--- src/rtl/dummy_if.sv ---
// Flit, valid, credit and route signals for the five ports (L, N, E, S, W) of one mesh router.
// master = the neighbours/host side, slave = the router.
interface dummy_if #(
    parameter int DW = 8
);
    logic [DW-1:0] Data_in_L, Data_in_N, Data_in_E, Data_in_S, Data_in_W;
    logic          val_in_L, val_in_N, val_in_E, val_in_S, val_in_W;
    logic          ret_in_L, ret_in_N, ret_in_E, ret_in_S, ret_in_W;
    logic [DW-1:0] Data_out_L, Data_out_N, Data_out_E, Data_out_S, Data_out_W;
    logic          val_out_L, val_out_N, val_out_E, val_out_S, val_out_W;
    logic          ret_out_L, ret_out_N, ret_out_E, ret_out_S, ret_out_W;
    logic          full_L, full_N, full_E, full_S, full_W;
    logic [2:0]    r_L, r_N, r_E, r_S, r_W;

    modport master (
        output Data_in_L, Data_in_N, Data_in_E, Data_in_S, Data_in_W,
        output val_in_L, val_in_N, val_in_E, val_in_S, val_in_W,
        output ret_out_L, ret_out_N, ret_out_E, ret_out_S, ret_out_W,
        output full_L, full_N, full_E, full_S, full_W,
        input  ret_in_L, ret_in_N, ret_in_E, ret_in_S, ret_in_W,
        input  Data_out_L, Data_out_N, Data_out_E, Data_out_S, Data_out_W,
        input  val_out_L, val_out_N, val_out_E, val_out_S, val_out_W,
        input  r_L, r_N, r_E, r_S, r_W
    );

    modport slave (
        input  Data_in_L, Data_in_N, Data_in_E, Data_in_S, Data_in_W,
        input  val_in_L, val_in_N, val_in_E, val_in_S, val_in_W,
        input  ret_out_L, ret_out_N, ret_out_E, ret_out_S, ret_out_W,
        input  full_L, full_N, full_E, full_S, full_W,
        output ret_in_L, ret_in_N, ret_in_E, ret_in_S, ret_in_W,
        output Data_out_L, Data_out_N, Data_out_E, Data_out_S, Data_out_W,
        output val_out_L, val_out_N, val_out_E, val_out_S, val_out_W,
        output r_L, r_N, r_E, r_S, r_W
    );
endinterface

--- src/rtl/dummy.sv ---
// 5-port XY mesh router: per-input FIFO, per-output round-robin arbiter, registered outputs.
// Port index everywhere equals the route code: L=0, N=1, E=2, S=3, W=4.
module dummy #(
    parameter int DEPTH = 4,
    parameter int DW    = 8
) (
    input  logic       clk,
    input  logic       rst,
    input  logic [1:0] X_address,
    input  logic [1:0] Y_address,
    dummy_if.slave     nif
);
    localparam int NP = 5;
    localparam int AW = $clog2(DEPTH);
    localparam logic [AW:0] FULL_CNT = (AW+1)'(DEPTH);
    localparam logic [2:0] P_L = 3'd0;
    localparam logic [2:0] P_N = 3'd1;
    localparam logic [2:0] P_E = 3'd2;
    localparam logic [2:0] P_S = 3'd3;
    localparam logic [2:0] P_W = 3'd4;
    localparam logic [2:0] R_NONE = 3'd7;

    function automatic logic [2:0] xy_route(input logic [DW-1:0] flit,
                                            input logic [1:0] my_x,
                                            input logic [1:0] my_y);
        logic [1:0] dst_x;
        logic [1:0] dst_y;
        dst_x = flit[3:2];
        dst_y = flit[1:0];
        if (dst_x > my_x)      return P_E;
        else if (dst_x < my_x) return P_W;
        else if (dst_y > my_y) return P_S;
        else if (dst_y < my_y) return P_N;
        else                   return P_L;
    endfunction

    // First requester at or after ptr wins, wrapping around.
    function automatic logic [NP-1:0] rr_pick(input logic [NP-1:0] req_vec,
                                              input logic [2:0] ptr);
        logic [NP-1:0] pick;
        pick = '0;
        for (int i = 0; i < NP; i++)
            if (pick == '0 && req_vec[i] && i >= int'(ptr)) pick[i] = 1'b1;
        for (int i = 0; i < NP; i++)
            if (pick == '0 && req_vec[i] && i < int'(ptr)) pick[i] = 1'b1;
        return pick;
    endfunction

    // Reset asserts asynchronously, releases on the second clk edge.
    logic rst_meta_p0, rst_n_p1;
    always_ff @(posedge clk or negedge rst) begin
        if (!rst) begin
            rst_meta_p0 <= 1'b0;
            rst_n_p1    <= 1'b0;
        end else begin
            rst_meta_p0 <= 1'b1;
            rst_n_p1    <= rst_meta_p0;
        end
    end

    logic [DW-1:0] din  [NP];
    logic [NP-1:0] vin, rout, full_dn;

    assign din[0] = nif.Data_in_L;
    assign din[1] = nif.Data_in_N;
    assign din[2] = nif.Data_in_E;
    assign din[3] = nif.Data_in_S;
    assign din[4] = nif.Data_in_W;
    assign vin     = {nif.val_in_W, nif.val_in_S, nif.val_in_E, nif.val_in_N, nif.val_in_L};
    assign rout    = {nif.ret_out_W, nif.ret_out_S, nif.ret_out_E, nif.ret_out_N, nif.ret_out_L};
    assign full_dn = {nif.full_W, nif.full_S, nif.full_E, nif.full_N, nif.full_L};

    logic [DW-1:0] mem    [NP][DEPTH];
    logic [AW:0]   wr_ptr [NP];
    logic [AW:0]   rd_ptr [NP];
    logic [DW-1:0] head   [NP];
    logic [2:0]    route  [NP];
    logic [NP-1:0] empty, fifo_full, push, pop;

    always_comb begin
        empty     = '0;
        fifo_full = '0;
        for (int p = 0; p < NP; p++) begin
            head[p]      = mem[p][rd_ptr[p][AW-1:0]];
            empty[p]     = (wr_ptr[p] == rd_ptr[p]);
            fifo_full[p] = ((wr_ptr[p] - rd_ptr[p]) == FULL_CNT);
            route[p]     = empty[p] ? R_NONE : xy_route(head[p], X_address, Y_address);
        end
    end

    logic [NP-1:0] ready;
    logic [NP-1:0] req      [NP];
    logic [NP-1:0] gnt      [NP];
    logic [2:0]    rr_ptr   [NP];
    logic [2:0]    rr_next  [NP];
    logic [DW-1:0] sel_data [NP];

    // gnt[o][i]: output o takes the head of input i. A head routes to one
    // output only, so no input can be granted twice in a cycle.
    always_comb begin
        ready = '0;
        pop   = '0;
        for (int o = 0; o < NP; o++) begin
            req[o]      = '0;
            ready[o]    = ~full_dn[o] | rout[o];
            for (int i = 0; i < NP; i++)
                req[o][i] = ~empty[i] & (route[i] == 3'(o)) & ready[o];
            gnt[o]      = rr_pick(req[o], rr_ptr[o]);
            pop         = pop | gnt[o];
            sel_data[o] = '0;
            rr_next[o]  = rr_ptr[o];
            for (int i = 0; i < NP; i++) begin
                if (gnt[o][i]) begin
                    sel_data[o] = head[i];
                    rr_next[o]  = (i == NP - 1) ? P_L : 3'(i + 1);
                end
            end
        end
    end

    // A pop in the same cycle frees the slot for a write into a full FIFO.
    assign push = vin & (~fifo_full | pop);

    always_ff @(posedge clk or negedge rst_n_p1) begin
        if (!rst_n_p1) begin
            for (int p = 0; p < NP; p++) begin
                wr_ptr[p] <= '0;
                rd_ptr[p] <= '0;
            end
        end else begin
            for (int p = 0; p < NP; p++) begin
                if (push[p]) wr_ptr[p] <= wr_ptr[p] + 1'b1;
                if (pop[p])  rd_ptr[p] <= rd_ptr[p] + 1'b1;
            end
        end
    end

    always_ff @(posedge clk) begin
        for (int p = 0; p < NP; p++)
            if (push[p]) mem[p][wr_ptr[p][AW-1:0]] <= din[p];
    end

    // ---- stage p1: registered output flits, valids and credit returns ----
    logic [DW-1:0] data_out_p1 [NP];
    logic [NP-1:0] vld_out_p1, ret_in_p1;

    always_ff @(posedge clk or negedge rst_n_p1) begin
        if (!rst_n_p1) begin
            for (int o = 0; o < NP; o++) begin
                data_out_p1[o] <= '0;
                rr_ptr[o]      <= P_L;
            end
            vld_out_p1 <= '0;
            ret_in_p1  <= '0;
        end else begin
            for (int o = 0; o < NP; o++) begin
                if (|gnt[o]) data_out_p1[o] <= sel_data[o];
                rr_ptr[o]     <= rr_next[o];
                vld_out_p1[o] <= |gnt[o];
            end
            ret_in_p1 <= pop;
        end
    end

    assign nif.Data_out_L = data_out_p1[0];
    assign nif.Data_out_N = data_out_p1[1];
    assign nif.Data_out_E = data_out_p1[2];
    assign nif.Data_out_S = data_out_p1[3];
    assign nif.Data_out_W = data_out_p1[4];
    assign nif.val_out_L  = vld_out_p1[0];
    assign nif.val_out_N  = vld_out_p1[1];
    assign nif.val_out_E  = vld_out_p1[2];
    assign nif.val_out_S  = vld_out_p1[3];
    assign nif.val_out_W  = vld_out_p1[4];
    assign nif.ret_in_L   = ret_in_p1[0];
    assign nif.ret_in_N   = ret_in_p1[1];
    assign nif.ret_in_E   = ret_in_p1[2];
    assign nif.ret_in_S   = ret_in_p1[3];
    assign nif.ret_in_W   = ret_in_p1[4];
    assign nif.r_L        = route[0];
    assign nif.r_N        = route[1];
    assign nif.r_E        = route[2];
    assign nif.r_S        = route[3];
    assign nif.r_W        = route[4];
endmodule

--- src/flat_wrapper.sv ---
// flat-port wrapper written by rule: the top's interface ports become plain ports
module dummy_flat 
#(
    parameter int DEPTH = 4,
    parameter int DW    = 8
)
  (clk, rst, X_address, Y_address, nif_Data_in_L, nif_Data_in_N, nif_Data_in_E, nif_Data_in_S, nif_Data_in_W, nif_val_in_L, nif_val_in_N, nif_val_in_E, nif_val_in_S, nif_val_in_W, nif_ret_out_L, nif_ret_out_N, nif_ret_out_E, nif_ret_out_S, nif_ret_out_W, nif_full_L, nif_full_N, nif_full_E, nif_full_S, nif_full_W, nif_ret_in_L, nif_ret_in_N, nif_ret_in_E, nif_ret_in_S, nif_ret_in_W, nif_Data_out_L, nif_Data_out_N, nif_Data_out_E, nif_Data_out_S, nif_Data_out_W, nif_val_out_L, nif_val_out_N, nif_val_out_E, nif_val_out_S, nif_val_out_W, nif_r_L, nif_r_N, nif_r_E, nif_r_S, nif_r_W);
  dummy_if #(.DW(DW)) nif_i ();
  input  logic clk;
  input  logic rst;
  input  logic [1:0] X_address;
  input  logic [1:0] Y_address;
  input wire logic [$bits(nif_i.Data_in_L)-1:0] nif_Data_in_L;
  input wire logic [$bits(nif_i.Data_in_N)-1:0] nif_Data_in_N;
  input wire logic [$bits(nif_i.Data_in_E)-1:0] nif_Data_in_E;
  input wire logic [$bits(nif_i.Data_in_S)-1:0] nif_Data_in_S;
  input wire logic [$bits(nif_i.Data_in_W)-1:0] nif_Data_in_W;
  input wire logic [$bits(nif_i.val_in_L)-1:0] nif_val_in_L;
  input wire logic [$bits(nif_i.val_in_N)-1:0] nif_val_in_N;
  input wire logic [$bits(nif_i.val_in_E)-1:0] nif_val_in_E;
  input wire logic [$bits(nif_i.val_in_S)-1:0] nif_val_in_S;
  input wire logic [$bits(nif_i.val_in_W)-1:0] nif_val_in_W;
  input wire logic [$bits(nif_i.ret_out_L)-1:0] nif_ret_out_L;
  input wire logic [$bits(nif_i.ret_out_N)-1:0] nif_ret_out_N;
  input wire logic [$bits(nif_i.ret_out_E)-1:0] nif_ret_out_E;
  input wire logic [$bits(nif_i.ret_out_S)-1:0] nif_ret_out_S;
  input wire logic [$bits(nif_i.ret_out_W)-1:0] nif_ret_out_W;
  input wire logic [$bits(nif_i.full_L)-1:0] nif_full_L;
  input wire logic [$bits(nif_i.full_N)-1:0] nif_full_N;
  input wire logic [$bits(nif_i.full_E)-1:0] nif_full_E;
  input wire logic [$bits(nif_i.full_S)-1:0] nif_full_S;
  input wire logic [$bits(nif_i.full_W)-1:0] nif_full_W;
  output wire logic [$bits(nif_i.ret_in_L)-1:0] nif_ret_in_L;
  output wire logic [$bits(nif_i.ret_in_N)-1:0] nif_ret_in_N;
  output wire logic [$bits(nif_i.ret_in_E)-1:0] nif_ret_in_E;
  output wire logic [$bits(nif_i.ret_in_S)-1:0] nif_ret_in_S;
  output wire logic [$bits(nif_i.ret_in_W)-1:0] nif_ret_in_W;
  output wire logic [$bits(nif_i.Data_out_L)-1:0] nif_Data_out_L;
  output wire logic [$bits(nif_i.Data_out_N)-1:0] nif_Data_out_N;
  output wire logic [$bits(nif_i.Data_out_E)-1:0] nif_Data_out_E;
  output wire logic [$bits(nif_i.Data_out_S)-1:0] nif_Data_out_S;
  output wire logic [$bits(nif_i.Data_out_W)-1:0] nif_Data_out_W;
  output wire logic [$bits(nif_i.val_out_L)-1:0] nif_val_out_L;
  output wire logic [$bits(nif_i.val_out_N)-1:0] nif_val_out_N;
  output wire logic [$bits(nif_i.val_out_E)-1:0] nif_val_out_E;
  output wire logic [$bits(nif_i.val_out_S)-1:0] nif_val_out_S;
  output wire logic [$bits(nif_i.val_out_W)-1:0] nif_val_out_W;
  output wire logic [$bits(nif_i.r_L)-1:0] nif_r_L;
  output wire logic [$bits(nif_i.r_N)-1:0] nif_r_N;
  output wire logic [$bits(nif_i.r_E)-1:0] nif_r_E;
  output wire logic [$bits(nif_i.r_S)-1:0] nif_r_S;
  output wire logic [$bits(nif_i.r_W)-1:0] nif_r_W;
  assign nif_i.Data_in_L = nif_Data_in_L;
  assign nif_i.Data_in_N = nif_Data_in_N;
  assign nif_i.Data_in_E = nif_Data_in_E;
  assign nif_i.Data_in_S = nif_Data_in_S;
  assign nif_i.Data_in_W = nif_Data_in_W;
  assign nif_i.val_in_L = nif_val_in_L;
  assign nif_i.val_in_N = nif_val_in_N;
  assign nif_i.val_in_E = nif_val_in_E;
  assign nif_i.val_in_S = nif_val_in_S;
  assign nif_i.val_in_W = nif_val_in_W;
  assign nif_i.ret_out_L = nif_ret_out_L;
  assign nif_i.ret_out_N = nif_ret_out_N;
  assign nif_i.ret_out_E = nif_ret_out_E;
  assign nif_i.ret_out_S = nif_ret_out_S;
  assign nif_i.ret_out_W = nif_ret_out_W;
  assign nif_i.full_L = nif_full_L;
  assign nif_i.full_N = nif_full_N;
  assign nif_i.full_E = nif_full_E;
  assign nif_i.full_S = nif_full_S;
  assign nif_i.full_W = nif_full_W;
  assign nif_ret_in_L = nif_i.ret_in_L;
  assign nif_ret_in_N = nif_i.ret_in_N;
  assign nif_ret_in_E = nif_i.ret_in_E;
  assign nif_ret_in_S = nif_i.ret_in_S;
  assign nif_ret_in_W = nif_i.ret_in_W;
  assign nif_Data_out_L = nif_i.Data_out_L;
  assign nif_Data_out_N = nif_i.Data_out_N;
  assign nif_Data_out_E = nif_i.Data_out_E;
  assign nif_Data_out_S = nif_i.Data_out_S;
  assign nif_Data_out_W = nif_i.Data_out_W;
  assign nif_val_out_L = nif_i.val_out_L;
  assign nif_val_out_N = nif_i.val_out_N;
  assign nif_val_out_E = nif_i.val_out_E;
  assign nif_val_out_S = nif_i.val_out_S;
  assign nif_val_out_W = nif_i.val_out_W;
  assign nif_r_L = nif_i.r_L;
  assign nif_r_N = nif_i.r_N;
  assign nif_r_E = nif_i.r_E;
  assign nif_r_S = nif_i.r_S;
  assign nif_r_W = nif_i.r_W;
  dummy #(.DEPTH(DEPTH), .DW(DW)) u_core (.clk(clk), .rst(rst), .X_address(X_address), .Y_address(Y_address), .nif(nif_i));
endmodule
--- config.mk ---
export PLATFORM = asap7
export DESIGN_NAME = dummy_flat
export DESIGN_NICKNAME = d
export VERILOG_FILES = /design/src/rtl/dummy_if.sv /design/src/rtl/dummy.sv /design/src/flat_wrapper.sv
export SDC_FILE = /design/constraint.sdc
export NUM_CORES = 1
export LEC_CHECK = 0
export ABC_AREA = 1
export BUFFER_PORTS_ARGS = -buffer_cell BUFx2_ASAP7_75t_R
export CAP_MARGIN = 25
export CORE_MARGIN = 1.5
export CORE_UTILIZATION = 50
export CORNER = BC
export CTS_CLUSTER_SIZE = 25
export DETAILED_ROUTE_END_ITERATION = 8
export PLACE_DENSITY_LB_ADDON = 0.05
export RECOVER_POWER = 100
export SLEW_MARGIN = 10
export SYNTH_ARGS = -nofsm -noshare
export SYNTH_HDL_FRONTEND = slang
export SYNTH_SLANG_ARGS = --single-unit
--- constraint.sdc ---
# times in ps, capacitances in fF
create_clock -name clk -period 563 [get_ports clk]
set_input_delay 0 -clock clk [delete_from_list [all_inputs] [get_ports clk]]
set_output_delay 0 -clock clk [all_outputs]
set_load 2 [all_outputs]
--- asap7_excerpts/config.mk ---
# From asap7/config.mk (excerpt)
# The design's config.mk overrides what is set with ?=.
export DONT_USE_CELLS          = *x1p*_ASAP7* *xp*_ASAP7*
export DONT_USE_CELLS          += SDF* ICG*
export PLACE_DENSITY ?= 0.60
export MIN_ROUTING_LAYER       ?= M2
export MIN_CLK_ROUTING_LAYER   ?= M4
export MAX_ROUTING_LAYER       ?= M7
--- asap7_excerpts/tech.lef ---
# From asap7/lef/asap7_tech_1x_201209.lef (excerpt)
LAYER M2
  TYPE ROUTING ;
  DIRECTION HORIZONTAL ;
  WIDTH 0.018 ;
  PITCH 0.045 0.036 ;
END M2
LAYER M3
  TYPE ROUTING ;
  DIRECTION VERTICAL ;
  PITCH 0.036 ;
  WIDTH 0.018 ;
END M3
LAYER M4
  TYPE ROUTING ;
  DIRECTION HORIZONTAL ;
  PITCH 0.048 ;
  WIDTH 0.024 ;
END M4
LAYER M5
  TYPE ROUTING ;
  DIRECTION VERTICAL ;
  PITCH 0.048 ;
  WIDTH 0.024 ;
END M5
LAYER M6
  TYPE ROUTING ;
  DIRECTION HORIZONTAL ;
  PITCH 0.064 ;
  WIDTH 0.032 ;
END M6
LAYER M7
  TYPE ROUTING ;
  DIRECTION VERTICAL ;
  PITCH 0.064 ;
  WIDTH 0.032 ;
  TYPE ROUTING ;
  DIRECTION VERTICAL ;
END M7
# From asap7/lef/asap7sc7p5t_28_R_1x_220121a.lef (excerpt)
SITE asap7sc7p5t
  CLASS CORE ;
  SIZE 0.054 BY 0.270 ;
END asap7sc7p5t
--- asap7_excerpts/setRC.tcl ---
# From asap7/setRC.tcl (excerpt)
# kohm/um and fF/um, for estimates until the routed wires are extracted.
set_layer_rc -layer M2 -resistance 4.62311E-02 -capacitance 1.84542E-01
set_layer_rc -layer M3 -resistance 3.63251E-02 -capacitance 1.53955E-01
set_layer_rc -layer M4 -resistance 2.03083E-02 -capacitance 1.89434E-01
set_layer_rc -layer M5 -resistance 1.93005E-02 -capacitance 1.71593E-01
set_layer_rc -layer M6 -resistance 1.18619E-02 -capacitance 1.76146E-01
set_layer_rc -layer M7 -resistance 1.25311E-02 -capacitance 1.47030E-01
set_wire_rc -signal -resistance 3.23151E-02 -capacitance 1.73323E-01
set_wire_rc -clock -resistance 5.13971E-02 -capacitance 1.44549E-01
--- asap7_excerpts/cells.lib ---
/* Excerpt of the cell library that the flow read, with its values unchanged. It holds, for a
   selection of cell families, the type with the most instances after synthesis of the first run. It
   also covers part of the worst setup path after layout of the first run. Some of that path's arcs
   have their delay table, with only the index points near the path's slews and loads. The other
   tables are samples, cut to their first index points. All files have the units and conditions of
   the first. Everything else is left out. */
/* asap7/lib/NLDM/asap7sc7p5t_AO_RVT_FF_nldm_211120.lib.gz */
library (asap7sc7p5t_AO_RVT_FF_nldm_211120) {
  delay_model : table_lookup;
  capacitive_load_unit (1,ff);
  leakage_power_unit : "1pW";
  time_unit : "1ps";
  voltage_unit : "1V";
  input_threshold_pct_fall : 50;
  input_threshold_pct_rise : 50;
  nom_temperature : 0;
  nom_voltage : 0.77;
  output_threshold_pct_fall : 50;
  output_threshold_pct_rise : 50;
  slew_lower_threshold_pct_fall : 10;
  slew_lower_threshold_pct_rise : 10;
  slew_upper_threshold_pct_fall : 90;
  slew_upper_threshold_pct_rise : 90;
  operating_conditions (PVT_0P77V_0C) {
    process : 1;
    temperature : 0;
    voltage : 0.77;
  }
  lu_table_template (delay_template_7x7_x1) {
    variable_1 : input_net_transition;
    variable_2 : total_output_net_capacitance;
  }
  cell (AOI21x1_ASAP7_75t_R) {
    area : 0.11664;
    pin (Y) {
      direction : output;
      function : "(!A1 * !B) + (!A2 * !B)";
      timing () {
        related_pin : "A2";
        timing_sense : negative_unate;
        timing_type : combinational;
        cell_fall (delay_template_7x7_x1) {
          index_1 ("10, 20");
          index_2 ("1.44, 2.88, 5.76");
          values ( \
            "8.51255, 11.4528, 17.2284", \
            "10.0469, 13.3079, 19.2672" \
          );
        }
      }
    }
    pin (A1) {
      direction : input;
      capacitance : 1.23979;
      rise_capacitance : 1.22328;
      fall_capacitance : 1.23979;
    }
    pin (A2) {
      direction : input;
      capacitance : 1.08977;
      rise_capacitance : 1.08884;
      fall_capacitance : 1.08977;
    }
    pin (B) {
      direction : input;
      capacitance : 1.24162;
      rise_capacitance : 1.24162;
      fall_capacitance : 1.23913;
    }
  }
}
/* asap7/lib/NLDM/asap7sc7p5t_INVBUF_RVT_FF_nldm_220122.lib.gz */
library (asap7sc7p5t_INVBUF_RVT_FF_nldm_211120) {
  lu_table_template (delay_template_7x7_x1) {
    variable_1 : input_net_transition;
    variable_2 : total_output_net_capacitance;
  }
  cell (INVx1_ASAP7_75t_R) {
    area : 0.04374;
    leakage_power () {
      value : 32.6162;
    }
    pin (Y) {
      direction : output;
      function : "!A";
      timing () {
        related_pin : "A";
        timing_sense : negative_unate;
        timing_type : combinational;
        cell_rise (delay_template_7x7_x1) {
          index_1 ("20, 40, 80");
          index_2 ("0.72, 1.44, 2.88");
          values ( \
            "8.68634, 11.5546, 16.0743", \
            "11.5826, 15.3862, 21.4407", \
            "15.5679, 20.7902, 28.861" \
          );
        }
      }
    }
    pin (A) {
      direction : input;
      capacitance : 0.683716;
      rise_capacitance : 0.683678;
      fall_capacitance : 0.683716;
    }
  }
}
/* asap7/lib/NLDM/asap7sc7p5t_OA_RVT_FF_nldm_211120.lib.gz */
library (asap7sc7p5t_OA_RVT_FF_nldm_211120) {
  lu_table_template (delay_template_7x7_x1) {
    variable_1 : input_net_transition;
    variable_2 : total_output_net_capacitance;
  }
  power_lut_template (power_template_7x7_x1) {
    variable_1 : input_transition_time;
    variable_2 : total_output_net_capacitance;
  }
  cell (OA21x2_ASAP7_75t_R) {
    area : 0.10206;
    pin (Y) {
      direction : output;
      function : "(A1 * B) + (A2 * B)";
      timing () {
        related_pin : "A1";
        timing_sense : positive_unate;
        timing_type : combinational;
        cell_fall (delay_template_7x7_x1) {
          index_1 ("10, 20");
          index_2 ("1.44, 2.88, 5.76");
          values ( \
            "18.0556, 20.5361, 24.6566", \
            "20.2547, 22.7275, 26.8179" \
          );
        }
      }
    }
    pin (A1) {
      direction : input;
      capacitance : 0.618357;
      rise_capacitance : 0.61012;
      fall_capacitance : 0.618357;
    }
    pin (A2) {
      direction : input;
      capacitance : 0.64849;
      rise_capacitance : 0.64849;
      fall_capacitance : 0.648421;
    }
    pin (B) {
      direction : input;
      capacitance : 0.636321;
      rise_capacitance : 0.636321;
      fall_capacitance : 0.629252;
    }
  }
  cell (OAI21x1_ASAP7_75t_R) {
    area : 0.11664;
    leakage_power () {
      value : 91.5746;
    }
    pin (Y) {
      direction : output;
      function : "(!A1 * !A2) + (!B)";
      internal_power () {
        related_pin : "B";
        when : "(!A1 * A2)";
        rise_power (power_template_7x7_x1) {
          index_1 ("5, 10, 20");
          index_2 ("0.72, 1.44, 2.88");
          values ( \
            "0.448331, 0.457, 0.469057", \
            "0.437945, 0.443176, 0.454229", \
            "0.438069, 0.442039, 0.446175" \
          );
        }
      }
    }
    pin (A1) {
      direction : input;
      capacitance : 1.23921;
      rise_capacitance : 1.23921;
      fall_capacitance : 1.22492;
    }
    pin (A2) {
      direction : input;
      capacitance : 1.07892;
      rise_capacitance : 1.07761;
      fall_capacitance : 1.07892;
    }
    pin (B) {
      direction : input;
      capacitance : 1.37889;
      rise_capacitance : 1.37827;
      fall_capacitance : 1.37889;
    }
  }
}
/* asap7/lib/NLDM/asap7sc7p5t_SIMPLE_RVT_FF_nldm_211120.lib.gz */
library (asap7sc7p5t_SIMPLE_RVT_FF_nldm_250407) {
  lu_table_template (delay_template_7x7) {
    variable_1 : input_net_transition;
    variable_2 : total_output_net_capacitance;
  }
  cell (NAND2x1_ASAP7_75t_R) {
    area : 0.08748;
    pin (Y) {
      direction : output;
      function : "(!A) + (!B)";
      timing () {
        related_pin : "B";
        timing_sense : negative_unate;
        timing_type : combinational;
        cell_rise (delay_template_7x7) {
          index_1 ("5, 10, 20, 40, 80");
          index_2 ("1.44, 2.88, 5.76");
          values ( \
            "8.31209, 12.2772, 19.9626", \
            "9.91639, 13.8902, 21.6295", \
            "12.84, 17.2648, 25.0184", \
            "16.99, 22.7989, 31.8865", \
            "23.0692, 30.6842, 42.7136" \
          );
        }
      }
    }
    pin (A) {
      direction : input;
      capacitance : 1.07898;
      rise_capacitance : 1.07898;
      fall_capacitance : 1.04531;
    }
    pin (B) {
      direction : input;
      capacitance : 1.08055;
      rise_capacitance : 1.07894;
      fall_capacitance : 1.08055;
    }
  }
  cell (NOR2x1_ASAP7_75t_R) {
    area : 0.08748;
    cell_leakage_power : 45.8729;
    leakage_power () {
      value : 45.8729;
    }
    pin (Y) {
      direction : output;
      function : "(!A * !B)";
      timing () {
        related_pin : "A";
        timing_sense : negative_unate;
        timing_type : combinational;
        cell_fall (delay_template_7x7) {
          index_1 ("40, 80, 160");
          index_2 ("1.44, 2.88");
          values ( \
            "16.8677, 21.8466", \
            "21.9238, 28.4973", \
            "28.8276, 37.3514" \
          );
        }
      }
    }
    pin (A) {
      direction : input;
      capacitance : 1.08944;
      rise_capacitance : 1.05275;
      fall_capacitance : 1.08944;
    }
    pin (B) {
      direction : input;
      capacitance : 1.10419;
      rise_capacitance : 1.10419;
      fall_capacitance : 1.10223;
    }
  }
}
/* asap7/lib/NLDM/asap7sc7p5t_SEQ_RVT_FF_nldm_220123.lib */
library (asap7sc7p5t_SEQ_RVT_FF_nldm_220123) {
  lu_table_template (delay_template_7x7) {
    variable_1 : input_net_transition;
    variable_2 : total_output_net_capacitance;
  }
  cell (DFFASRHQNx1_ASAP7_75t_R) {
    area : 0.37908;
    pin (QN) {
      direction : output;
      function : "IQN";
      timing () {
        related_pin : "CLK";
        timing_sense : non_unate;
        timing_type : rising_edge;
        cell_rise (delay_template_7x7) {
          index_1 ("10, 20");
          index_2 ("0.72, 1.44");
          values ( \
            "38.459, 42.001", \
            "41.1668, 44.7092" \
          );
        }
      }
    }
    pin (CLK) {
      direction : input;
      capacitance : 0.503152;
      rise_capacitance : 0.503152;
      fall_capacitance : 0.502958;
    }
    pin (D) {
      direction : input;
      capacitance : 0.623429;
      rise_capacitance : 0.623429;
      fall_capacitance : 0.620511;
    }
    pin (RESETN) {
      direction : input;
      capacitance : 0.802909;
      rise_capacitance : 0.802909;
      fall_capacitance : 0.800303;
    }
    pin (SETN) {
      direction : input;
      capacitance : 1.16446;
      rise_capacitance : 1.16211;
      fall_capacitance : 1.16446;
    }
    ff (IQN,IQNN) {
      clear : "!SETN";
      clocked_on : "CLK";
      next_state : "!D";
      preset : "!RESETN";
    }
  }
}
==> Cells and area after synthesis of the first run, for the excerpt's cell types <==
{ "synth_cells_by_type": {"columns": ["cell", "n", "total_area_um2"], "rows": [
  ["INVx1", 354, 15.484],
  ["OAI21x1", 216, 25.194],
  ["NOR2x1", 216, 18.896],
  ["NAND2x1", 210, 18.371],
  ["DFFASRHQNx1", 97, 36.771],
  ["AOI21x1", 74, 8.631],
  ["OA21x2", 41, 4.184],
  ["other types (39)", 947, 146.325],
  ["all cells", 2155, 273.856]
]} }

==> Cell delays on the worst setup path of the routed design of the first run <==
Loads are pin plus wire capacitance. Wire resistance can move a delay away from a plain table lookup.
{ "layout_path_start": {"path_type": "flip-flop to flip-flop", "launch_clock_arrival_ps": 67.3} }
{ "layout_arcs": {"columns": ["cell", "arc", "edge_in_out", "wire_delay_in_ps", "input_transition_ps", "output_load_fF", "cell_delay_ps", "t_out_ps"], "rows": [
  ["DFFASRHQNx1", "CLK->QN", "rise->rise", 0.0, 14.9, 1.35, 42.9, 110.1],
  ["BUFx6f", "A->Y", "rise->rise", 0.0, 17.6, 6.50, 16.6, 126.7],
  ["BUFx2", "A->Y", "rise->rise", 0.5, 10.4, 21.00, 38.5, 165.7],
  ["NOR2x1", "A->Y", "rise->fall", 4.6, 71.8, 2.10, 23.7, 194.0],
  ["INVx1", "A->Y", "fall->rise", 0.1, 27.3, 1.29, 12.2, 206.4],
  ["AOI21x1", "A2->Y", "rise->fall", 0.1, 14.8, 1.89, 10.2, 216.7],
  ["OA21x2", "A1->Y", "fall->fall", 0.1, 18.8, 1.48, 20.0, 236.8],
  ["AOI21x1", "B->Y", "fall->rise", 0.1, 9.4, 5.08, 19.9, 256.8],
  ["NAND3x1", "A->Y", "rise->fall", 0.8, 35.5, 2.62, 15.4, 273.0],
  ["NAND2x1", "B->Y", "fall->rise", 0.4, 22.5, 5.31, 24.5, 297.9],
  ["INVx2", "A->Y", "rise->fall", 0.4, 38.6, 2.28, 10.8, 309.1],
  ["NAND2x1", "B->Y", "fall->rise", 0.1, 14.0, 1.91, 12.4, 321.6],
  ["[... 4 more ...]", null, null, null, null, null, null, null],
  ["NOR2x1", "B->Y", "rise->fall", 0.6, 61.0, 1.99, 19.0, 411.9],
  ["AO21x1", "A1->Y", "fall->fall", 0.2, 23.3, 9.45, 39.7, 451.8],
  ["NOR2x1", "A->Y", "fall->rise", 1.0, 53.0, 1.12, 14.4, 467.2],
  ["NAND2x1", "B->Y", "rise->fall", 0.1, 20.0, 2.75, 13.4, 480.6],
  ["INVx2", "A->Y", "fall->rise", 0.2, 20.8, 2.15, 9.8, 490.6],
  ["NAND2x2", "A->Y", "rise->fall", 0.2, 11.9, 5.18, 10.3, 501.1],
  ["OAI21x1", "A2->Y", "fall->rise", 0.8, 21.3, 0.61, 10.5, 512.4],
  ["BUFx2", "A->Y", "rise->rise", 0.0, 12.0, 1.41, 14.8, 527.3],
  ["BUFx6f", "A->Y", "rise->rise", 0.1, 7.6, 44.95, 23.2, 550.6],
  ["OAI21x1", "A2->Y", "rise->fall", 20.0, 79.6, 2.12, 17.3, 588.0],
  ["NAND2x2", "A->Y", "fall->rise", 0.2, 23.5, 0.74, 11.7, 599.8],
  ["BUFx2", "A->Y", "rise->rise", 0.1, 11.5, 0.72, 13.6, 613.5]
]} }
{ "layout_capture": {"arrival_ps": 613.6, "required_time_ps": 620.1, "setup_slack_ps": 6.6} }

==> results.json, run 1 <==
{
  "wl_m2_um": 2805,
  "fin_nets": 2673,
  "drv_cap": 0,
  "hold_viol": 0,
  "clk_latency_ps": 68,
  "ys_warn_count": 2,
  "syn_inst": 2155,
  "track_usage": 0.1145,
  "worstSetupPathType": "reg2reg",
  "drive_gt1_frac": 0.2952,
  "cts_inserted_buffers": 16,
  "fmax_mhz": 1797,
  "die_y_um": 26.40,
  "io_buffers": 125,
  "cts_tree": "built",
  "dp_hpwl_um": 5231,
  "avgViaCountPerCell": 7.189,
  "worst-path-max-fanout": 35,
  "grt_pass1_wl_um": 10180,
  "postRouteAntennaNets": 0,
  "drtIter0Drc": 348,
  "critPathArrivalTime_ps": 614,
  "critPathMaxStageDelay_ps": 43,
  "setup_viol": 0,
  "gp_congestion": 0.6382,
  "fillCellCount": 3029,
  "grt_pass1_vias": 18110,
  "fin_util": 0.5741,
  "wire_per_inst_um": 2.433,
  "end_kind": "flop",
  "finalCritPeriodShare": 0.9883,
  "cp_slowest_cell": "DFFASRHQNx1",
  "yosys.area.top_type_share": 0.1704,
  "crit_buf_inv": 9,
  "core_um2": 542.9,
  "drc": 0,
  "start_util": 0.5044,
  "status": "finished, final reports clean",
  "cts_htree_levels": 1,
  "die_w_um": 26.40,
  "ys_ff_latch": 257,
  "synth.avg_cell_area_um2": 0.1271,
  "tightest_slew_ps": 270.4,
  "io_pins": 126,
  "vias": 20090,
  "overflow": 0,
  "relSlewSlack": 0.1550,
  "synth.area.top_cells": "DFFHQNx1 17%, DFFASRHQNx1 13%, OAI21x1 9.2%, NAND3x1 7.4%, NOR2x1 6.9%",
  "yosys_most_used_dff": "DFFHQNx1",
  "clock_sinks": 257,
  "rows": 86,
  "drt_pass1_iterations": 4,
  "synth_cell_types": 46,
  "cp-start-kind": "flop",
  "clock_path_buffers": 3,
  "crit_family": "simple AND/OR/NAND/NOR gates",
  "totalWireLength_um": 6799,
  "dieArea_um2": 697.1,
  "antennaDiodeCount": 0,
  "clk_pin_slew_ps": 16,
  "finClkSkew_ps": 7.776,
  "drv_slew": 0,
  "wl_m3_um": 3229,
  "cp.required_ps": 620,
  "grt_max_degree": 65,
  "hp-class": "in2reg",
  "wl_m4_um": 571,
  "areaGrowthSynthToFinish_pct": 13.82,
  "synth-async-reset-ratio": 0.3774,
  "clockRootBuffer": "BUFx8",
  "period_needed_ps": 556.4,
  "ys_seq_area_frac": 0.3046,
  "synth_area_um2": 273.9,
  "rsz0062_at_grt": "true",
  "synth_largest_area_cell": "DFFHQNx1"
}
[per-layer routing]
| metal | global-route usage | share of wire | vias to the layer above |
|---|---|---|---|
| M1 | - | - | 7742 |
| M2 | 0.2822 | 0.41 | 11220 |
| M3 | 0.2299 | 0.47 | 966 |
| M4 | 0.02356 | 0.084 | 155 |
| M5 | 0.01990 | 0.026 | 4 |
| M6 | 0.00008798 | 0.00044 | 2 |
| M7 | 0.001593 | 0.0012 | - |
[cells by family (layout without fill, tap and decap cells)]
group,Yosys count,count (layout),synth area share
and+or+nand+nor,823,823,0.3326
other,1,98,0.0001597
xor gates and xnor gates,45,45,0.02651
DFF,257,257,0.3046
buffers and inverters,490,860,0.1070
AOI/OAI and AO/OA,539,539,0.2291
[sequential cells by signal (all words and copies together), names as in the netlist]
name                   count
u_core.nif.Data_out_E      8
u_core.rst_n_p1            1
u_core.ret_in_p1           5
u_core.mem               160
u_core.nif.Data_out_N      8
u_core.nif.Data_out_S      8
u_core.rst_meta_p0         1
u_core.wr_ptr             15
u_core.rr_ptr             15
u_core.vld_out_p1          5
u_core.nif.Data_out_L      8
u_core.rd_ptr             15
u_core.nif.Data_out_W      8
[metrics by stage]
stage / std cells / setup WS (ps) / setup TNS, ps / hold WS [ps] / cell area [um2]
2_1_floorplan: 2252 / 113.9 / 0 / -16.90 / 278.1
4_1_cts: 2780 / 15.45 / 0 / 0.1046 / 310.4
3_3_place_gp: 2474 / 32.41 / 0 / -6.685 / 283.3
6_report: 2794 / 6.562 / 0 / 3.287 / 311.7
5_1_grt: 2794 / -5.804 / -57.41 / 1.161 / 311.7
3_5_place_dp: 2474 / 24.34 / 0 / -6.570 / 283.3
[cells in the mapped netlist, types with 2 or more instances]
master / count
OR5x1: 8
BUFx2: 27
NOR2x2: 21
AOI221x1: 12
INVx3: 5
AND3x1: 43
XOR2x2: 28
AOI21x1: 74
INVx1: 354
AOI211x1: 7
BUFx6f: 28
OR4x1: 11
XNOR2x2: 14
AOI22x1: 11
AO32x1: 4
NAND3x1: 126
INVx2: 26
DFFHQNx1: 160
AO221x1: 45
NOR3x2: 5
AND2x2: 68
OA21x2: 41
NOR3x1: 21
AO21x1: 103
BUFx3: 30
NAND2x1: 210
BUFx4f: 9
OAI21x1: 216
NAND3x2: 4
AO22x1: 22
NOR2x1: 216
OR3x1: 5
AO221x2: 2
BUFx12f: 6
XOR2x1: 3
NAND2x2: 84
DFFASRHQNx1: 97
[cell usage in the layout, fill, tap and decap left out, types with 28 or more instances in the layout]
| cell | n |
|---|---|
| NOR2x1 | 215 |
| OA21x2 | 41 |
| XOR2x2 | 28 |
| AO221x1 | 45 |
| AO21x1 | 103 |
| OAI21x1 | 216 |
| TIEHIx1 | 98 |
| AOI21x1 | 74 |
| DFFASRHQNx1 | 97 |
| NAND2x2 | 82 |
| AND2x2 | 68 |
| NAND2x1 | 212 |
| DFFHQNx1 | 160 |
| BUFx3 | 28 |
| AND3x1 | 43 |
| BUFx2 | 410 |
| INVx1 | 355 |
| NAND3x1 | 126 |
[layout make-up]
cell class | count | area (um2) | share of cell area
sequential | 257 | 83.43 | 0.2677
tap | 172 | 5.016 | 0.01609
multi-input combinational | 1407 | 161.0 | 0.5167
clock inverter | 5 | 0.7144 | 0.002292
timing repair buffer | 444 | 33.32 | 0.1069
tie | 98 | 4.287 | 0.01375
inverter | 388 | 17.71 | 0.05683
clock buffer | 23 | 6.182 | 0.01983
[worst register-to-register path, stage delays in order (launching register included)]
cell and delay [ps]:
DFFASRHQNx1 43, BUFx6f 17, BUFx2 39, NOR2x1 28
INVx1 12, AOI21x1 10, OA21x2 20, AOI21x1 20
NAND3x1 16, NAND2x1 25, INVx2 11, NAND2x1 13
AND3x1 20, AND2x2 14, INVx1 7, OAI21x1 30
NOR2x1 20, AO21x1 40, NOR2x1 15, NAND2x1 13
INVx2 10, NAND2x2 11, OAI21x1 11, BUFx2 15
BUFx6f 23, OAI21x1 37, NAND2x2 12, BUFx2 14
[path summary, 6_finish.rpt]
path / start / to / slack [ps] / cells past startpoint
max reg2reg: u_core.rd_ptr[9] / u_core.mem[0][108] / 7 / 27
min in group asynchronous: rst / u_core.rst_meta_p0 / 14 / 9
max in group asynchronous: u_core.rst_n_p1 / u_core.rd_ptr[11] / 293 / 2
min reg2reg: u_core.rst_meta_p0 / u_core.rst_n_p1 / 32 / 1
max: u_core.rd_ptr[9] / u_core.mem[0][108] / 7 / 27
min: nif_Data_in_L[2] / u_core.mem[0][10] / 3 / 7
[repair_timing]
action,4_1_cts,5_1_grt
hold buffers,278,1
gates resized for setup,0,3
hold endpoints to repair,173,3
setup endpoints to repair,0,45
setup buffers,0,13
Power of run 1 is left out: the tool's default activity adds up to more than one toggle a clock period on the data nets, which glitch-free logic cannot reach.
==> run 2, diff against run 1 <==
Settings changed: CELL_PAD_IN_SITES_DETAIL_PLACEMENT set to 0, CELL_PAD_IN_SITES_GLOBAL_PLACEMENT set to 1, CORE_MARGIN 1.5 to 1.2.
==> results.json, run 2 (same netlist as run 1, synthesis figures left out) <==
{
  "cts_tree": "built",
  "drt_pass1_iterations": 4,
  "cp.required_ps": 620,
  "drc": 0,
  "clk_pin_slew_ps": 17,
  "mostFrequentLayoutCells": "423 x BUFx2, 354 x INVx1, 216 x NOR2x1, 216 x OAI21x1, 210 x NAND2x1",
  "end_kind": "flop",
  "clock_path_buffers": 3,
  "io_buffers": 125,
  "rows": 86,
  "totalWireLength_um": 6897,
  "die_w_um": 25.80,
  "status": "complete, but fails checks",
  "relSlewSlack": -0.02617,
  "finClkSkew_ps": 9.906,
  "drv_cap": 1,
  "rsz0062_at_grt": "true",
  "layout_commonest_cell": "BUFx2",
  "cts_inserted_buffers": 16,
  "overflow": 0,
  "areaGrowthSynthToFinish_pct": 14.15,
  "avgViaCountPerCell": 7.220,
  "clock_sinks": 257,
  "critPathArrivalTime_ps": 607,
  "fin_nets": 2685,
  "worstSetupPathType": "reg2reg",
  "die_y_um": 25.80,
  "clockRootBuffer": "BUFx8",
  "drv_slew": 31,
  "dieArea_um2": 665.8,
  "hp-class": "in2reg",
  "largest_register_ffs": 160,
  "period_needed_ps": 549.7,
  "tightest_slew_ps": 328.4,
  "violations": "max-capacitance violations, max-slew violations",
  "drive_gt1_frac": 0.2992,
  "regToRegSetupSlack_ps": 13,
  "fmax_mhz": 1819,
  "grt_pass1_vias": 18250,
  "cts_htree_levels": 1,
  "setup_viol": 0,
  "start_util": 0.5056,
  "worst-path-max-fanout": 19,
  "clk_latency_ps": 72,
  "postRouteAntennaNets": 0,
  "vias": 20260,
  "grt_pass1_wl_um": 10320,
  "fin_cells": 2806,
  "cp-start-kind": "flop",
  "core_um2": 541.7,
  "grt_max_degree": 57,
  "dp_hpwl_um": 5309,
  "track_usage": 0.1221,
  "gp_congestion": 0.5989,
  "io_pins": 126,
  "antennaDiodeCount": 0,
  "hold_viol": 0,
  "place_inst": 2476,
  "finalCritPeriodShare": 0.9763,
  "wire_per_inst_um": 2.458,
  "drtIter0Drc": 334
}
## run 2: worst paths after layout
path / startpoint / to / depth (start not counted)
max reg2reg: u_core.rd_ptr[0] / u_core.mem[0][53] / 22
min reg2reg: u_core.rst_meta_p0 / u_core.rst_n_p1 / 1
max in group asynchronous: u_core.rst_n_p1 / u_core.rr_ptr[10] / 2
max: u_core.rd_ptr[0] / u_core.mem[0][53] / 22
min in group asynchronous: rst / u_core.rst_meta_p0 / 9
min: nif_Data_in_L[0] / u_core.mem[0][0] / 7
## run 2: per-layer routing
metal | part of all wire | vias to the layer above | track usage | wire [um]
M2 | 0.41 | 11300 | 0.3021 | 2799
M3 | 0.48 | 1060 | 0.2448 | 3298
M4 | 0.092 | 133 | 0.02638 | 637
M1 | - | 7765 | - | -
M6 | 0 | 0 | 0 | 0
M5 | 0.023 | 0 | 0.02050 | 161
M7 | 0 | - | 0 | 0
## run 2: timing repair
action / CTS / global route
setup buffers: 0 / 8
gates resized for setup: 0 / 1
hold buffers: 293 / 1
endpoints found under the hold margin: 177 / 1
setup endpoints to repair: 0 / 20
## run 2: worst max-delay path, cell delays in order, from the launching register on
cell and delay, ps:
DFFASRHQNx1 47, BUFx3 26, NOR2x2 22, AOI22x1 22, NAND2x2 26, AND2x2 21, INVx1 8, OAI21x1 9
NOR2x1 20, AND2x2 25, NOR2x1 10, AOI21x1 13, BUFx3 24, AO21x1 34, INVx1 22, NAND2x1 11
OR4x1 40, OAI21x1 21, BUFx2 22, INVx3 17, NAND2x2 37, OA21x2 23, BUFx2 13
## run 2: through the flow
step,hold WS (ps),worst slack [ps],instance area (um2),TNS [ps],util
finish,2.395,13.33,312.6,0,0.5771
global route,0.3831,-3.033,312.6,-3.458,0.5771
CTS,0.4776,16.12,311.9,0,0.5758
detailed placement,-6.447,25.29,283.6,0,0.5236
global placement,-6.618,28.69,283.6,0,0.5236
floorplan,-16.90,113.9,278.1,0,-
## run 2: area by class of cell
class / count / area (um2)
inverters: 388 / 17.71
clock inverters: 8 / 1.618
tie cells: 98 / 4.287
repair buffers: 456 / 34.15
fillers: 2912 / 229.1
multi-input cells: 1407 / 161.1
well taps: 172 / 5.016
clock buffers: 20 / 5.293
flip-flops and latches: 257 / 83.43
Power of run 2 is left out for the same reason.
==> run 3, diff against run 2 <==
Settings changed: PLACE_DENSITY set to 0.86, PLACE_DENSITY_LB_ADDON 0.05 to unset.
==> results.json, run 3 (same netlist as run 1, synthesis figures left out) <==
{
  "status": "complete, but fails checks",
  "violations": "max-capacitance violations, max-slew violations",
  "post-place-ws_ps": 26.69,
  "cts_inserted_buffers": 16,
  "crit_family": "simple AND/OR/NAND/NOR gates",
  "layout_setup_ws_ps": 10.25,
  "wl_m2_um": 2479,
  "end_kind": "flop",
  "overflow": 0,
  "avgViaCountPerCell": 7.296,
  "postRouteAntennaNets": 0,
  "io_pins": 126,
  "cp.required_ps": 625,
  "mostFrequentLayoutCells": "413 x BUFx2, 355 x INVx1, 217 x NAND2x1",
  "drc": 0,
  "start_util": 0.5056,
  "die_w_um": 25.80,
  "relSlewSlack": -0.2446,
  "layout_commonest_cell": "BUFx2",
  "finalCritPeriodShare": 0.9818,
  "track_usage": 0.1149,
  "grt_pass1_wl_um": 9885,
  "die_y_um": 25.80,
  "fin_nets": 2660,
  "grt_pass1_vias": 18380,
  "worstSetupPathType": "reg2reg",
  "io_buffers": 125,
  "worst-path-max-fanout": 32,
  "cts_htree_levels": 1,
  "totalWireLength_um": 6471,
  "areaGrowthSynthToFinish_pct": 12.95,
  "cp-start-kind": "flop",
  "crit_buf_inv": 5,
  "fillCellCount": 2818,
  "rows": 86,
  "fmax_mhz": 1809,
  "clockRootBuffer": "BUFx8",
  "period_needed_ps": 552.7,
  "drtIter0Drc": 367,
  "setup_viol": 0,
  "cp_slowest_cell": "DFFASRHQNx1",
  "fin_tns_setup_ps": 0,
  "cts_tree": "built",
  "clock_sinks": 257,
  "core_um2": 541.7,
  "drt_pass1_iterations": 5,
  "tightest_slew_ps": 398.3,
  "route.top_layer_used": "M5",
  "drv_cap": 1,
  "hp-class": "in2reg",
  "gp_congestion": 0.6281,
  "clock_path_buffers": 3,
  "wl_m4_um": 610,
  "dp_hpwl_um": 4945,
  "antennaDiodeCount": 0,
  "dieArea_um2": 665.8,
  "wire_per_inst_um": 2.328,
  "critPathArrivalTime_ps": 615,
  "finClkSkew_ps": 7.764,
  "wl_m3_um": 3192,
  "vias": 20280,
  "rsz0062_at_grt": "false",
  "critPathMaxStageDelay_ps": 46,
  "cp_cell_sequence": "INVx2, NOR2x2, AOI22x1, NAND2x2, AND2x2, AOI21x1, NOR2x2, NAND2x1, NOR2x1, INVx1, OAI21x1, OAI21x1, NOR3x1, NAND3x1, NOR2x1, NOR2x1, NAND3x1, NOR2x2, AOI21x1, BUFx8, NAND3x1, BUFx2, NAND2x2, BUFx2",
  "drv_slew": 96,
  "clk_latency_ps": 68,
  "hold_viol": 0,
  "grt_max_degree": 96,
  "largest_register_ffs": 160,
  "clk_pin_slew_ps": 16,
  "drive_gt1_frac": 0.2887
}
==> run 3: final timing paths <==
kind	startpoint	end	slack (ps)	cells after the start
max	u_core.rd_ptr[0]	u_core.mem[0][149]	10	24
min	nif_val_in_L	u_core.wr_ptr[12]	2	6
max reg2reg	u_core.rd_ptr[0]	u_core.mem[0][149]	10	24
min reg2reg	u_core.rst_meta_p0	u_core.rst_n_p1	32	1
max in group asynchronous	u_core.rst_n_p1	u_core.wr_ptr[10]	357	2
min in group asynchronous	rst	u_core.rst_n_p1	5	8
==> run 3: metal layers <==
| metal | track usage | vias to the layer above |
|---|---|---|
| M2 | 0.2782 | 11220 |
| M7 | 0 | - |
| M6 | 0 | 0 |
| M4 | 0.02042 | 141 |
| M5 | 0.02223 | 0 |
| M3 | 0.2365 | 1206 |
| M1 | - | 7717 |
==> run 3: tightest hold or removal path, delay by kind of cell <==
family / cells / cell delay [ps]
AOI/OAI and AO/OA: 1 / 12
xor gates and xnor gates: 1 / 19
buffers and inverters: 4 / 50
==> run 3: stage by stage <==
stage	instances	utilization	cell area [um2]	hold WS (ps)
after detailed placement	2472	0.5228	283.2	-6.422
final	2780	0.5710	309.3	1.869
after floorplan	2252	-	278.1	-16.90
after global placement	2472	0.5228	283.2	-6.611
after CTS	2777	0.5716	309.6	0.004531
after global routing	2780	0.5710	309.3	2.072
==> run 3: final cells by class <==
type | instances | area [um2] | share of cell area
inverter | 388 | 17.70 | 0.05722
tie | 98 | 4.287 | 0.01386
clock inverter | 1 | 0.08748 | 0.0002828
multi-input combinational | 1407 | 160.6 | 0.5191
timing repair buffer | 431 | 32.16 | 0.1040
clock buffer | 26 | 6.080 | 0.01966
sequential | 257 | 83.43 | 0.2697
tap | 172 | 5.016 | 0.01621
==> run 3: repair_timing <==
item	in CTS	in global routing
setup buffers	0	3
hold buffers	278	0
endpoints found under the setup margin	0	17
endpoints found under the hold margin	175	0
resized for setup	0	3
Power of run 3 is left out for the same reason.
